[src/rtl/score_scan.sv]
// rtl/score_scan.sv - 14-bit binary score to 4 BCD digits via double dabble, time-multiplexed per refresh slot.
// Optional ATOMIC_UPDATE_EN: results go through a shadow register and reach the display only at frame start.
module score_scan #(
  parameter int REFRESH_DIV = 100000,
  parameter int VALUE_W     = 14
) (
  input  logic               clk,
  input  logic               rst,
  input  logic [VALUE_W-1:0] value,
  input  logic               load,
  output logic               busy,
  output logic               done,
  output logic               ovf,
  output logic [3:0]         seg_number,
  output logic [1:0]         an_number
);

  localparam int                 CNT_W    = $clog2(REFRESH_DIV);
  localparam logic [VALUE_W-1:0] MAX_VAL  = VALUE_W'(9999);
  localparam logic [4:0]         LAST_BIT = 5'(VALUE_W - 1);
  localparam logic [CNT_W-1:0]   CNT_LAST = CNT_W'(REFRESH_DIV - 1);

  typedef enum logic [1:0] {S_IDLE, S_SHIFT, S_DONE} state_t;

  state_t               r_state;
  state_t               w_state_nxt;
  logic [4:0]           r_bit_cnt;
  logic [15:0]          r_bcd;
  logic [VALUE_W-1:0]   r_bin;
  logic                 r_pend;
  logic [VALUE_W-1:0]   r_pend_val;
  logic                 r_ovf;
  logic [15:0]          r_digits;
  logic [CNT_W-1:0]     r_cnt;
  logic [1:0]           r_an;
  logic [3:0]           r_seg;

  logic                 w_start;
  logic [VALUE_W-1:0]   w_src;
  logic                 w_over;
  logic [VALUE_W-1:0]   w_clamped;
  logic [15:0]          w_bcd_adj;
  logic [VALUE_W+15:0]  w_dd;
  logic                 w_term;
  logic [1:0]           w_an_nxt;
  logic [15:0]          w_digits_nxt;
  logic [3:0]           w_seg_nxt;

  // A load arriving in DONE wins over the pending value (latest wins).
  assign w_start   = ((r_state == S_IDLE) && load) ||
                     ((r_state == S_DONE) && (load || r_pend));
  assign w_src     = load ? value : r_pend_val;
  assign w_over    = (w_src > MAX_VAL);
  assign w_clamped = w_over ? MAX_VAL : w_src;

  always_comb begin
    w_bcd_adj = r_bcd;
    for (int i = 0; i < 4; i++) begin
      if (r_bcd[i*4 +: 4] >= 4'd5) w_bcd_adj[i*4 +: 4] = r_bcd[i*4 +: 4] + 4'd3;
    end
  end

  assign w_dd = {w_bcd_adj, r_bin} << 1;

  always_comb begin
    w_state_nxt = r_state;
    busy        = 1'b0;
    done        = 1'b0;
    case (r_state)
      S_IDLE: begin
        if (w_start) w_state_nxt = S_SHIFT;
      end
      S_SHIFT: begin
        busy = 1'b1;
        if (r_bit_cnt == LAST_BIT) w_state_nxt = S_DONE;
      end
      S_DONE: begin
        busy        = 1'b1;
        done        = 1'b1;
        w_state_nxt = w_start ? S_SHIFT : S_IDLE;
      end
      default: w_state_nxt = S_IDLE;
    endcase
  end

  always_ff @(posedge clk or posedge rst) begin
    if (rst) begin
      r_state <= S_IDLE;
    end else begin
      r_state <= w_state_nxt;
    end
  end

  always_ff @(posedge clk or posedge rst) begin
    if (rst) begin
      r_bit_cnt  <= '0;
      r_bcd      <= '0;
      r_bin      <= '0;
      r_pend     <= 1'b0;
      r_pend_val <= '0;
      r_ovf      <= 1'b0;
    end else begin
      if (w_start) begin
        r_bin     <= w_clamped;
        r_bcd     <= '0;
        r_bit_cnt <= '0;
        r_ovf     <= w_over;
        r_pend    <= 1'b0;
      end else begin
        if (r_state == S_SHIFT) begin
          r_bcd     <= w_dd[VALUE_W+15:VALUE_W];
          r_bin     <= w_dd[VALUE_W-1:0];
          r_bit_cnt <= r_bit_cnt + 5'd1;
        end
        if (load) begin
          r_pend     <= 1'b1;
          r_pend_val <= value;
        end
      end
    end
  end

  assign w_term   = (r_cnt == CNT_LAST);
  assign w_an_nxt = w_term ? r_an + 2'd1 : r_an;

`ifdef ATOMIC_UPDATE_EN
  logic [15:0] r_shadow;
  logic        w_frame_end;

  assign w_frame_end = w_term && (r_an == 2'd3);

  always_ff @(posedge clk or posedge rst) begin
    if (rst) begin
      r_shadow <= '0;
    end else if (r_state == S_DONE) begin
      r_shadow <= r_bcd;
    end
  end

  always_comb begin
    w_digits_nxt = r_digits;
    if (w_frame_end) w_digits_nxt = r_shadow;
  end
`else
  always_comb begin
    w_digits_nxt = r_digits;
    if (r_state == S_DONE) w_digits_nxt = r_bcd;
  end
`endif

  // Select from next-state values so seg_number always matches an_number and the digit regs.
  always_comb begin
    w_seg_nxt = w_digits_nxt[15:12];
    case (w_an_nxt)
      2'd0:    w_seg_nxt = w_digits_nxt[15:12];
      2'd1:    w_seg_nxt = w_digits_nxt[11:8];
      2'd2:    w_seg_nxt = w_digits_nxt[7:4];
      default: w_seg_nxt = w_digits_nxt[3:0];
    endcase
  end

  always_ff @(posedge clk or posedge rst) begin
    if (rst) begin
      r_digits <= '0;
      r_cnt    <= '0;
      r_an     <= '0;
      r_seg    <= '0;
    end else begin
      r_digits <= w_digits_nxt;
      r_cnt    <= w_term ? '0 : r_cnt + 1'b1;
      r_an     <= w_an_nxt;
      r_seg    <= w_seg_nxt;
    end
  end

  assign ovf        = r_ovf;
  assign seg_number = r_seg;
  assign an_number  = r_an;

endmodule

[config.mk]
export PLATFORM = ihp-sg13g2
export DESIGN_NAME = score_scan
export DESIGN_NICKNAME = d
export VERILOG_FILES = /design/src/rtl/score_scan.sv
export SDC_FILE = /design/constraint.sdc
export NUM_CORES = 1
export LEC_CHECK = 0
export BUFFER_PORTS_ARGS = -buffer_cell sg13g2_buf_2
export CAP_MARGIN = 10
export CORE_MARGIN = 20
export CORE_UTILIZATION = 60
export DETAILED_ROUTE_END_ITERATION = 6
export HOLD_SLACK_MARGIN = 0.1
export PLACE_DENSITY = 0.83
export SYNTH_ARGS = -nofsm -noshare
export SYNTH_HDL_FRONTEND = slang
export SYNTH_SLANG_ARGS = --single-unit
[constraint.sdc]
create_clock -name clk -period 5.5 [get_ports clk]
set_clock_uncertainty 0.05 [all_clocks]
set_input_delay 0.275 -clock clk [delete_from_list [all_inputs] [get_ports clk]]
set_output_delay 0.275 -clock clk [all_outputs]
set_load 0.005 [all_outputs]
Word-level counts from Yosys, hierarchy flattened
Cells that the tools add are included.

operators by class
  add/subtract/negate cells = 7
  magnitude comparators = 5
  equal/unequal tests = 8
  multiplexer cells = 24
  reductions and logical operators = 10

operators with widths
  operator                                                            count
  two-way mux 14 bit                                                  4
  two-way mux 16 bit                                                  3
  adder 17 x 1 -> 17 bit (second input constant)                      1
  equality test 17 bit (second input constant)                        1
  two-way mux 17 bit                                                  1
  greater-or-equal comparator 4 x 3 -> 1 bit (second input constant)  4
  > comparator 14 bit (second input constant)                         1
  adder 4 x 2 -> 4 bit (second input constant)                        3
  two-way mux 4 bit                                                   3
  case mux 4 bit (3 select lines)                                     1
  two-way mux 5 bit                                                   2
  two-way mux 2 bit                                                   3
  case mux 2 bit (3 select lines)                                     1
  adder 5 x 1 -> 5 bit (second input constant)                        1
  equality test 5 x 4 -> 1 bit (second input constant)                1
  two-way mux 1 bit                                                   5
  equality test 2 x 1 -> 1 bit (second input constant)                2
  equality test 2 bit (second input constant)                         2
  logical NOT 2 bit                                                   2
  != test 2 bit (second input constant)                               2
  nonzero test 2 bit                                                  2
  adder 3 x 2 -> 3 bit (second input constant)                        1
  two-way mux 3 bit                                                   1
  adder 2 x 1 -> 2 bit (second input constant)                        1
  4 further kinds                                                     6

storage, ports and cells
  register bits after elaboration = 92
  input bits = 17
  output and inout port bits = 9
  word-level logic and storage cells = 65

Depth between registers and ports, before layout
Gate-level depths: netlist of run 1.

  depth after elaboration = 5
  gate-level depth with buffers = 8
  mapped depth without buffers = 6

Worst setup path after synthesis of run 1
No wires, ideal clock.

  path kind = input-to-reg
  from = input load
  to = register r_bin[10]
  setup time = 118 ps
  data arrival time = 1124 ps
  required time = 5332 ps
  setup slack = 4207 ps
  stages on the path = 8
  path buffers = 3
  cell sequence = buf_2 buf_2 a21oi_1 or4_1 a21o_1 buf_2 a21oi_1 nand2b_1

on the way
  cells in the longest elaborated chain, start to end = 4
  elaborated cells on any way between the ends = 9
  those cells by class = order compare (1); mux (3); reduce/logical (5)

RTL lines
  element                                                   RTL line  text
  start, declared                                           10        input logic load,
  two-way mux 14 bit or logical OR 1 bit (tied branches)    --
  > comparator 14 bit or logical AND 1 bit (tied branches)  53, 51
  two-way mux 14 bit or logical OR 1 bit (tied branches)    54, 50
  two-way mux 14 bit or nonzero test 2 bit (tied branches)  --
  end signal, assigned                                      104       r_bin <= w_clamped;
  end signal, assigned                                      112       r_bin <= w_dd[VALUE_W-1:0];
  end, declared                                             29        logic [VALUE_W-1:0] r_bin;

Several ways; a longest one is shown, not always the timed one.
A chain may end at the register's enable or synchronous reset.

Worst setup path after layout of run 1
  from = register r_cnt[0]
  to = register r_seg[2] (netlist: seg_number[2])

on the way
  cells in the longest elaborated chain, start to end = 4
  elaborated cells on any way between the ends = 6
  those cells by class = eq/ne (3); mux (2); reduce/logical (1)

RTL lines
  element                                      RTL line  text
  start, declared                              34        logic [CNT_W-1:0] r_cnt;
  start signal, assigned                       170       r_cnt <= w_term ? '0 : r_cnt + 1'b1;
  equality test 17 bit *                       123       assign w_term = (r_cnt == CNT_LAST);
  two-way mux 2 bit *                          124       assign w_an_nxt = w_term ? r_an + 2'd1 : r_an;
  equality test 2 bit (tied with other cells)  154       case (w_an_nxt)
  case mux 4 bit (3 select lines) *            154
  via w_seg_nxt[2]                             47        logic [3:0] w_seg_nxt;
  end signal, assigned                         172       r_seg <= w_seg_nxt;
  end, declared                                36        logic [3:0] r_seg;

The timed path passes the listed nets; every way through them passes the cells marked *.

==> impl_metrics.tcl, run 1 <==
set metrics [dict create \
    setup_viol 0 \
    peakVddDrop_mv 4.14 \
    path_class "register to register" \
    synth.most_common_cell "dfrbpq_1" \
    grt_use_metal4_pct 0.0559 \
    cp-end-kind "register" \
    synth_top_cell_area_share_pct 54.0 \
    grt_usage_pct 7.36 \
    period_needed_ns 1.73 \
    grt_start_max_net_pins 17 \
    max_cap_viol_count 0 \
    placed_cell_area_mm2 0.00848 \
    dp_hpwl_um 9450 \
    p_seq_share_pct 60.6 \
    worst_slack_ns 3.77 \
    grt_overflow_total 0 \
    diodes 0 \
    fp-row-count 30 \
    ys_ff_latch 92 \
    post-route-period-util_pct 31.4 \
    synth-main-ff-cell "dfrbpq_1" \
    numPortBuffers 25 \
    p_sw_share_pct 23.4 \
    core_area_mm2 0.0133 \
    post-cts-setup-buffer-count 0 \
    setup_tns_ns 0 \
    worst_pin_slew_ns 0.293 \
    pwr-share-comb_pct 21.3 \
    clock-sinks 92 \
    postLayoutCoreUtil_pct 66.7 \
    n_tap_cell 0 \
    synth_simple_gate_area_share_pct 18.1 \
    p_leak_nw 326 \
    syn_nets 468 \
    violations "max-fanout violations" \
    clockPowerShare_pct 18.0 \
    die_h_um 158 \
    routabilityCongestion 0.504 \
    grt_pass1_vias 3339 \
    yosys-top-cells-count "dfrbpq_1, nor2_1, mux2_1, nand2_1, o21ai_1" \
    use_metal2_pct 19.9 \
    n_fill_cell 645 \
    yosysWarnings 1 \
    clock.fmax_mhz 579 \
    critPathLaunchType "register" \
    hold_viol 0 \
    ys_types 33 \
    synth_compound_area_share_pct 8.29 \
    dr.pass1.iters 4 \
    drv_fanout 1 \
    htree_levels 4 \
    grt_pass1_wl_um 20800 \
    nets 521 \
    cp.required_ns 5.66 \
    start_util_pct 62.6 \
    use_metal3_pct 10.6 \
    synthXorXnorAreaFrac_pct 4.52 \
    status "finished with violations" \
    switching_power_uw 500 \
    intPower_mw 1.63 \
    via_count 3282 \
    rsz0062_at_grt "no" \
    syn_area_per_cell_um2 18.5 \
    drc 0 \
    clk_pin_slew_worst_paths_ns 0.04 \
    cts-buffers-inserted 17 \
    clock_latency_ns 0.34 \
    root_buffer "buf_4" \
    synthMuxAreaShare_pct 9.24 \
    synthCells 451 \
    post_cts_resized 0 \
    whs_ns 0.147 \
    worstPathArrival_ns 1.89 \
    grt_antenna_before_repair 0 \
    postRouteAntennaNets 0 \
    final_area_mm2 0.00889 \
    place_ws_ns 3.64 \
    synth_area_leader_cell "dfrbpq_1" \
    synth_comb_area_leader "simple AND/OR/NAND/NOR gates" \
    cellPowerDensity_mw_per_mm2 240 \
    cts_tree "built" \
    ys_seq_area_share_pct 54.0 \
    drv_slew 0 \
    die-area_mm2 0.0250 \
    wl_per_cell_um 24.8 \
    hp-class "input pin to register" \
    busiest_layer "Metal2" \
    layout-drive-gt1-share_pct 11.9 \
    via_per_inst 6.49 \
    syn_area_mm2 0.00835 \
    drt_wl_total_um 12600 \
    slew_headroom_pct 88.3 \
    ctsHoldBuffers 0 \
    cts.path.max_buffers 2 \
    die_w_um 158 \
    ioPinCount 26 \
    synthTopCellsByArea "dfrbpq_1, mux2_1, nor2_1, o21ai_1, nand2_1" \
    drt-initial-drc-count 236 \
    areaGrowthSynthToFinish_pct 6.48 \
    crit_fanout 8 \
]
## layer usage
metal / part of all wire (%) / up-vias / wire length, um
Metal1: - / 1714 / -
Metal2: 56 / 1502 / 6980
Metal3: 42 / 66 / 5230
Metal4: 2.6 / 0 / 332
Metal5: 0 / - / 0
## critical path: stages, from the launching register on
cell,delay (ns)
dfrbpq_1,0.22
nand4_1,0.24
nor2_2,0.16
and4_1,0.26
buf_1,0.18
buf_1,0.20
nor3_2,0.07
or3_1,0.15
a22oi_1,0.07
## cell type report
| type | count | area, um2 | share of cell area [%] |
|---|---|---|---|
| Clock buffer | 17 | 392 | 4.41 |
| Inverter | 17 | 92.5 | 1.04 |
| Multi-Input combinational cell | 310 | 3350 | 37.7 |
| Sequential cell | 92 | 4510 | 50.7 |
| Clock inverter | 4 | 21.8 | 0.245 |
| Timing Repair Buffer | 66 | 524 | 5.90 |
## stage by stage
stage / total power, mW / cells
6_report: 2.13 / 506
5_1_grt: 2.23 / 506
4_1_cts: 2.14 / 506
3_5_place_dp: 1.75 / 485
3_3_place_gp: 1.72 / 485
2_1_floorplan: 1.63 / 451
## logic make-up (layout without fill, tap and decap cells)
family                 count (synthesis)  in the layout
AND/OR/NAND/NOR                      171            171
flip-flops                            92             92
AO/OA/AOI/OAI                         71             71
buffers and inverters                 49            104
multiplexers                          42             42
XOR/XNOR                              26             26
## power groups by stage
stage	registers (mW)	logic, mW	clock network, mW
after floorplan	1.26	0.368	0
after global placement	1.29	0.428	0
after detailed placement	1.30	0.450	0
after CTS	1.29	0.455	0.391
after global routing	1.31	0.509	0.416
final	1.29	0.455	0.384
## state kept, by name (all words and copies together) (netlist names)
signal,count
an_number,2
r_cnt,17
r_bin,14
r_bit_cnt,5
r_digits,16
r_pend_val,14
r_bcd,16
ovf,1
r_pend,1
r_state,2
seg_number,4
## cells in the final DEF (no fill, tap or decap), drive strengths merged, types with 17 or more instances in the layout
master	synthesis	routed
a21oi	19	19
buf	32	83
dfrbpq	92	92
inv	17	21
mux2	42	42
nand2	32	32
nand3	25	25
nor2	47	47
nor3	17	17
o21ai	31	31
## final timing paths
check	start	to	slack [ns]	depth (start not counted)
max	r_cnt[0]	seg_number[2]	3.77	8
max in group asynchronous	rst	r_bcd[7]	4.01	7
min	value[9]	r_pend_val[9]	0.15	3
min in group asynchronous	rst	r_bin[1]	0.21	2
max reg2reg	r_cnt[0]	seg_number[2]	3.77	8
min reg2reg	r_cnt[4]	r_cnt[4]	0.23	1
Power figures use the tool's default switching activity.
==> run 2: changes to the inputs <==
- ABC_AREA: unset -> 1
- CORE_UTILIZATION: 60 -> 54
- PLACE_DENSITY: 0.83 -> 0.79
- clock period: 5.5 -> 1.4 ns (I/O delays scaled with it)
==> run 2 against run 1 <==
Compared with the run above:
- the run ends with max-fanout violations, negative setup slack unresolved
- first-iteration DRC count is 1.3% higher
- count of clock-buffer cells in the layout is 11 higher
- synthesized cell count is 5.5% higher
- flip-flop and latch count stayed put
- largest power group unchanged
- combinational power grew to 3.7 times the previous value
- area after synthesis is 7.7% lower
- total power grew to 3.8 times the previous value
- highest routed layer is now Metal5
- routed wire length is 7.8% higher
- non-clock buffer count is 56 higher
- worst hold slack better by 0.091 ns
==> impl_metrics.tcl, run 2 <==
set metrics [dict create \
    hold_viol 0 \
    cts-buffers-inserted 17 \
    busiest_layer "Metal2" \
    n_tap_cell 0 \
    post-route-period-util_pct 100 \
    hp-class "input pin to register" \
    critPathSlowestCell "dfrbpq_2" \
    yosysWarnings 1 \
    violations "max-fanout violations, negative setup slack" \
    top_register "r_cnt" \
    postRouteAntennaNets 0 \
    intPower_mw 6.27 \
    critical_path_buf_inv_count 3 \
    dr.pass1.iters 4 \
    layout_common_cells "dfrbpq_1, buf_1, inv_1" \
    p_sw_share_pct 23.5 \
    cts_tree "built" \
    place_inst 545 \
    syn_nets 493 \
    peakVddDrop_mv 10.1 \
    worst_pin_slew_ns 0.222 \
    worst_slack_ns -0.00176 \
    worstPathCellList "inv_4, nand4_1, nor4_2, nand3_1, xnor2_1, inv_2, buf_8, nor3_1, nor2_1, nand3_1" \
    worstReg2RegEnd "seg_number[0]" \
    rsz0062_at_grt "yes" \
    via_per_inst 5.95 \
    final_area_mm2 0.00935 \
    areaGrowthSynthToFinish_pct 21.3 \
    cp.depth 10 \
    ff2ff_path_depth 10 \
    clock.fmax_mhz 713 \
    yosys-top-cells-count "dfrbpq_1, inv_1, nand2_1, o21ai_1, nor2_1" \
    cp.required_ns 1.55 \
    start_util_pct 57.1 \
    whs_path_depth 4 \
    die_h_um 159 \
    drc 0 \
    crit_top_cell "nand3_1" \
    setup.worst_path.start "r_cnt[13]" \
    clock-sinks 92 \
    routabilityCongestion 0.472 \
    crit_fanout 5 \
    grt_pass1_wl_um 21700 \
    synth_area_leader_cell "dfrbpq_1" \
    postLayoutCoreUtil_pct 69.2 \
    wl_per_cell_um 22.0 \
    grt_start_max_net_pins 17 \
    use_metal2_pct 19.7 \
    ioPinCount 26 \
    period_needed_ns 1.40 \
    die_w_um 159 \
    cp-end-kind "register" \
    final_common_cell "dfrbpq_1" \
    setup_viol 1 \
    grt_antenna_before_repair 0 \
    power_mw 8.19 \
    p_leak_nw 327 \
    grt_overflow_total 0 \
    whs_ns 0.237 \
    slew_headroom_pct 91.1 \
    syn_area_mm2 0.00770 \
    ys_types 25 \
    drv_fanout 1 \
    grt_use_metal4_pct 0 \
    drt-initial-drc-count 239 \
    htree_levels 4 \
    cts.path.max_buffers 2 \
    use_metal3_pct 10.4 \
    synth_top_cell_area_share_pct 58.5 \
    critPathLaunchType "register" \
    nets 618 \
    critPathCapture "seg_number[0]" \
    fp-row-count 30 \
    r2r_slack_ns -0.002 \
    synthCells 476 \
    slowest_delay_ns 0.19 \
    diodes 0 \
    switching_power_mw 1.92 \
    numPortBuffers 25 \
    worstPathArrival_ns 1.55 \
    grt_pass1_vias 3594 \
    n_fill_cell 595 \
    synth.most_common_cell "dfrbpq_1" \
    ys_seq_area_share_pct 58.5 \
    root_buffer "buf_4" \
    r2r-start "r_cnt[13]" \
    synthTopCellsByArea "dfrbpq_1, o21ai_1, nand2_1, nor2_1, inv_1" \
    clk_pin_slew_worst_paths_ns 0.04 \
    multiInputGateArea_mm2 0.00275 \
    drt_wl_total_um 13500 \
    die-area_mm2 0.0254 \
    syn_area_per_cell_um2 16.2 \
    fin_cells 614 \
    via_count 3654 \
    dp_hpwl_um 9500 \
    status "finished with violations" \
    largestRegisters "r_cnt (17), r_bcd (16), r_digits (16)" \
    drv_slew 0 \
    p_seq_share_pct 59.8 \
    grt_usage_pct 7.26 \
    largest_reg_flops 17 \
    synth-main-ff-cell "dfrbpq_1" \
    max_cap_viol_count 0 \
    clock_latency_ns 0.33 \
    seq_area_mm2 0.00452 \
    ys_ff_latch 92 \
    crit_family "simple AND/OR/NAND/NOR gates" \
    pwr-share-comb_pct 20.3 \
    layout-drive-gt1-share_pct 12.9 \
    clockPowerShare_pct 19.8 \
    cellPowerDensity_mw_per_mm2 877 \
    placed_cell_area_mm2 0.00828 \
    core_area_mm2 0.0135 \
    path_class "register to register" \
]
==> run 2: power groups by stage <==
stage               logic (mW)  registers [mW]  clock network, mW
floorplan                 1.13            4.86                  0
global placement          1.50            4.90                  0
detailed placement        1.57            4.93                  0
CTS                       1.63            4.89               1.65
global route              1.88            4.95               1.74
finish                    1.67            4.90               1.62
==> run 2: cell families after synthesis <==
logic type | count (synthesis) | synth area share [%]
AO/OA/AOI/OAI | 106 | 13.6
XOR/XNOR | 8 | 1.51
buffers and inverters | 85 | 6.41
flip-flops | 92 | 58.5
multiplexers | 1 | 0.236
AND/OR/NAND/NOR | 184 | 19.7
==> run 2: cell type report <==
cell class | count | area share [%]
Sequential cell | 92 | 48.3
Inverter | 69 | 4.14
Multi-Input combinational cell | 299 | 29.5
Timing Repair Buffer | 122 | 12.8
Clock inverter | 4 | 0.233
Clock buffer | 28 | 5.05
==> run 2: how the worst min path moves through the flow <==
stage / from / endpoint / slack, ns
global route: load / r_pend / 0.26
finish: load / r_pend / 0.24
floorplan: seg_number[0] / seg_number[0] / 0.18
global placement: r_cnt[0] / r_cnt[0] / 0.20
detailed placement: r_cnt[0] / r_cnt[0] / 0.21
CTS: r_cnt[0] / r_cnt[0] / 0.22
==> run 2: what timing repair did <==
item,in CTS,in global routing
hold buffers,18,0
setup buffers,1,19
pin swaps,1,14
endpoints found under the hold margin,30,0
gates resized for setup,2,33
setup endpoints to repair,5,44
==> run 2: stage by stage <==
step | setup TNS [ns] | setup WS [ns]
4_1_cts | 0 | 0.00924
5_1_grt | -0.604 | -0.116
3_3_place_gp | 0 | 0.0823
2_1_floorplan | -0.0602 | -0.0525
3_5_place_dp | 0 | 0.00692
6_report | -0.00176 | -0.00176
==> run 2: worst min-delay path: cells and delay by family <==
family | cells | cell delay [ns]
buffers and inverters | 3 | 0.43
AOI/OAI and AO/OA | 1 | 0.08
==> run 2: layer usage <==
layer   part of all wire (%)  wire, um
Metal5                  0.18        24
Metal3                    39      5220
Metal2                    57      7730
Metal4                   4.1       554
==> run 3: changes to the inputs <==
- SKIP_CTS_REPAIR_TIMING: unset -> 1
==> run 3 against run 2 <==
Compared with the run above:
- the run still ends with max-fanout violations, negative setup slack unresolved
- register-to-register slack about the same
- worst hold slack got worse by 0.15 ns
- sequential share of layout area increased by 0.27 points
- design area decreased by 0.56%
- first-iteration DRC count increased by 6.7%
- die area unchanged
- via count unchanged
- sequential power about the same
==> impl_metrics.tcl, run 3 (synthesis gave the netlist of run 2 again) <==
set metrics [dict create \
    drv_slew 0 \
    htree_levels 4 \
    top_register "r_cnt" \
    largest_reg_flops 17 \
    setup_viol 2 \
    multiInputGateArea_mm2 0.00274 \
    start_util_pct 57.1 \
    hp-class "input pin to register" \
    wl_metal2_um 7580 \
    path_class "register to register" \
    wl_per_cell_um 21.8 \
    grt_antenna_before_repair 0 \
    nets 616 \
    numPortBuffers 25 \
    drt-initial-drc-count 255 \
    max_cap_viol_count 0 \
    clock-sinks 92 \
    critical_path_buf_inv_count 3 \
    drc 0 \
    via_count 3654 \
    layout_common_cells "dfrbpq_1, buf_1, inv_1" \
    clock_latency_ns 0.34 \
    worst_slack_ns -0.0102 \
    placed_cell_area_mm2 0.00828 \
    n_fill_cell 598 \
    status "finished with violations" \
    critPathSlowestCell "dfrbpq_2" \
    critPathLaunchType "register" \
    postRouteAntennaNets 0 \
    setup_tns_ns -0.0155 \
    final_area_mm2 0.00929 \
    power_mw 8.18 \
    slew_headroom_pct 91.1 \
    p_leak_nw 330 \
    cp.required_ns 1.56 \
    cts_tree "built" \
    clk_pin_slew_worst_paths_ns 0.04 \
    die_w_um 159 \
    worst_pin_slew_ns 0.222 \
    root_buffer "buf_4" \
    hold_viol 0 \
    seq_area_mm2 0.00452 \
    routabilityCongestion 0.472 \
    crit_top_cell "nand3_1" \
    die_h_um 159 \
    rsz0062_at_grt "yes" \
    slowest_delay_ns 0.19 \
    drv_fanout 1 \
    cp-end-kind "register" \
    dp_hpwl_um 9500 \
    fp-row-count 30 \
    grt_overflow_total 0 \
    cellPowerDensity_mw_per_mm2 880 \
    final_common_cell "dfrbpq_1" \
    die-area_mm2 0.0254 \
    grt_pass1_wl_um 20900 \
    ioPinCount 26 \
    grt_pass1_vias 3477 \
    dr_wl_metal3_um 5220 \
    largestRegisters "r_cnt (17), r_bcd (16), r_digits (16)" \
    n_tap_cell 0 \
    drt_wl_total_um 13300 \
    worstPathCellList "inv_4, nand4_1, nor4_2, nand3_1, xnor2_1, inv_2, buf_8, nor3_1, nor2_1, nand3_1" \
    areaGrowthSynthToFinish_pct 20.6 \
    cts-buffers-inserted 17 \
    peakVddDrop_mv 10.1 \
    crit_family "simple AND/OR/NAND/NOR gates" \
    dr.pass1.iters 5 \
    cts.path.max_buffers 2 \
    period_needed_ns 1.41 \
    worstPathArrival_ns 1.57 \
    grt_start_max_net_pins 17 \
    dr_wl_metal4_um 520 \
    violations "max-fanout violations, negative setup slack" \
    core_area_mm2 0.0135 \
    via_per_inst 5.97 \
    diodes 0 \
    grt_usage_pct 6.97 \
    crit_fanout 5 \
    post-route-period-util_pct 101 \
    clock.fmax_mhz 709 \
    layout-drive-gt1-share_pct 12.4 \
]
run 3: changes by cell type in the layout (fill, tap and decap cells not counted):
cell,change
dlygate4sd2_1,-1
nand2_1,+1
dlygate4sd3_1,+1
buf_1,-2
a21oi_1,+1
buf_8,-2
nand2_2,-1
inv_2,-1
inv_1,+1
a21oi_2,-1
buf_2,+2
run 3: per-layer routing:
metal,global-route usage (%),share of wire (%)
Metal2,18.6,57
Metal4,0,3.9
Metal3,10.2,39
Metal5,0,0.19
run 3: through the flow:
stage / hold WS [ns] / std cells / setup slack (ns) / util [%]
2_1_floorplan: 0.175 / 476 / -0.0525 / -
3_3_place_gp: 0.203 / 545 / 0.0823 / 61.3
3_5_place_dp: 0.208 / 545 / 0.00692 / 61.3
4_1_cts: -0.0401 / 577 / -0.0187 / 65.0
5_1_grt: 0.111 / 612 / -0.138 / 68.8
6_report: 0.0921 / 612 / -0.0102 / 68.8
run 3: power breakdown:
part,total (mW),internal (mW),switching (mW)
logic,1.66,0.665,0.991
clock network,1.63,0.958,0.670
registers,4.90,4.64,0.259
total,8.18,6.26,1.92
run 3: final cells by class:
cell class | instances | area share [%]
Inverter | 69 | 4.14
Timing Repair Buffer | 120 | 12.4
Multi-Input combinational cell | 299 | 29.5
Clock inverter | 4 | 0.234
Clock buffer | 28 | 5.08
Sequential cell | 92 | 48.6
run 3: final timing paths:
| path | from | to | slack [ns] | cells past startpoint |
|---|---|---|---|---|
| max reg2reg | r_cnt[13] | seg_number[0] | -0.01 | 10 |
| max in group asynchronous | rst | r_digits[12] | 0.48 | 5 |
| min in group asynchronous | rst | ovf | 0.35 | 3 |
| max | r_cnt[13] | seg_number[0] | -0.01 | 10 |
| min | load | r_pend_val[11] | 0.09 | 5 |
| min reg2reg | r_bit_cnt[4] | r_bit_cnt[4] | 0.24 | 1 |
run 3: tightest hold or removal path, stage by stage:
cell and delay, ns:
buf_2 0.08, inv_1 0.07, nand2b_1 0.07, o21ai_1 0.08
a21oi_1 0.07
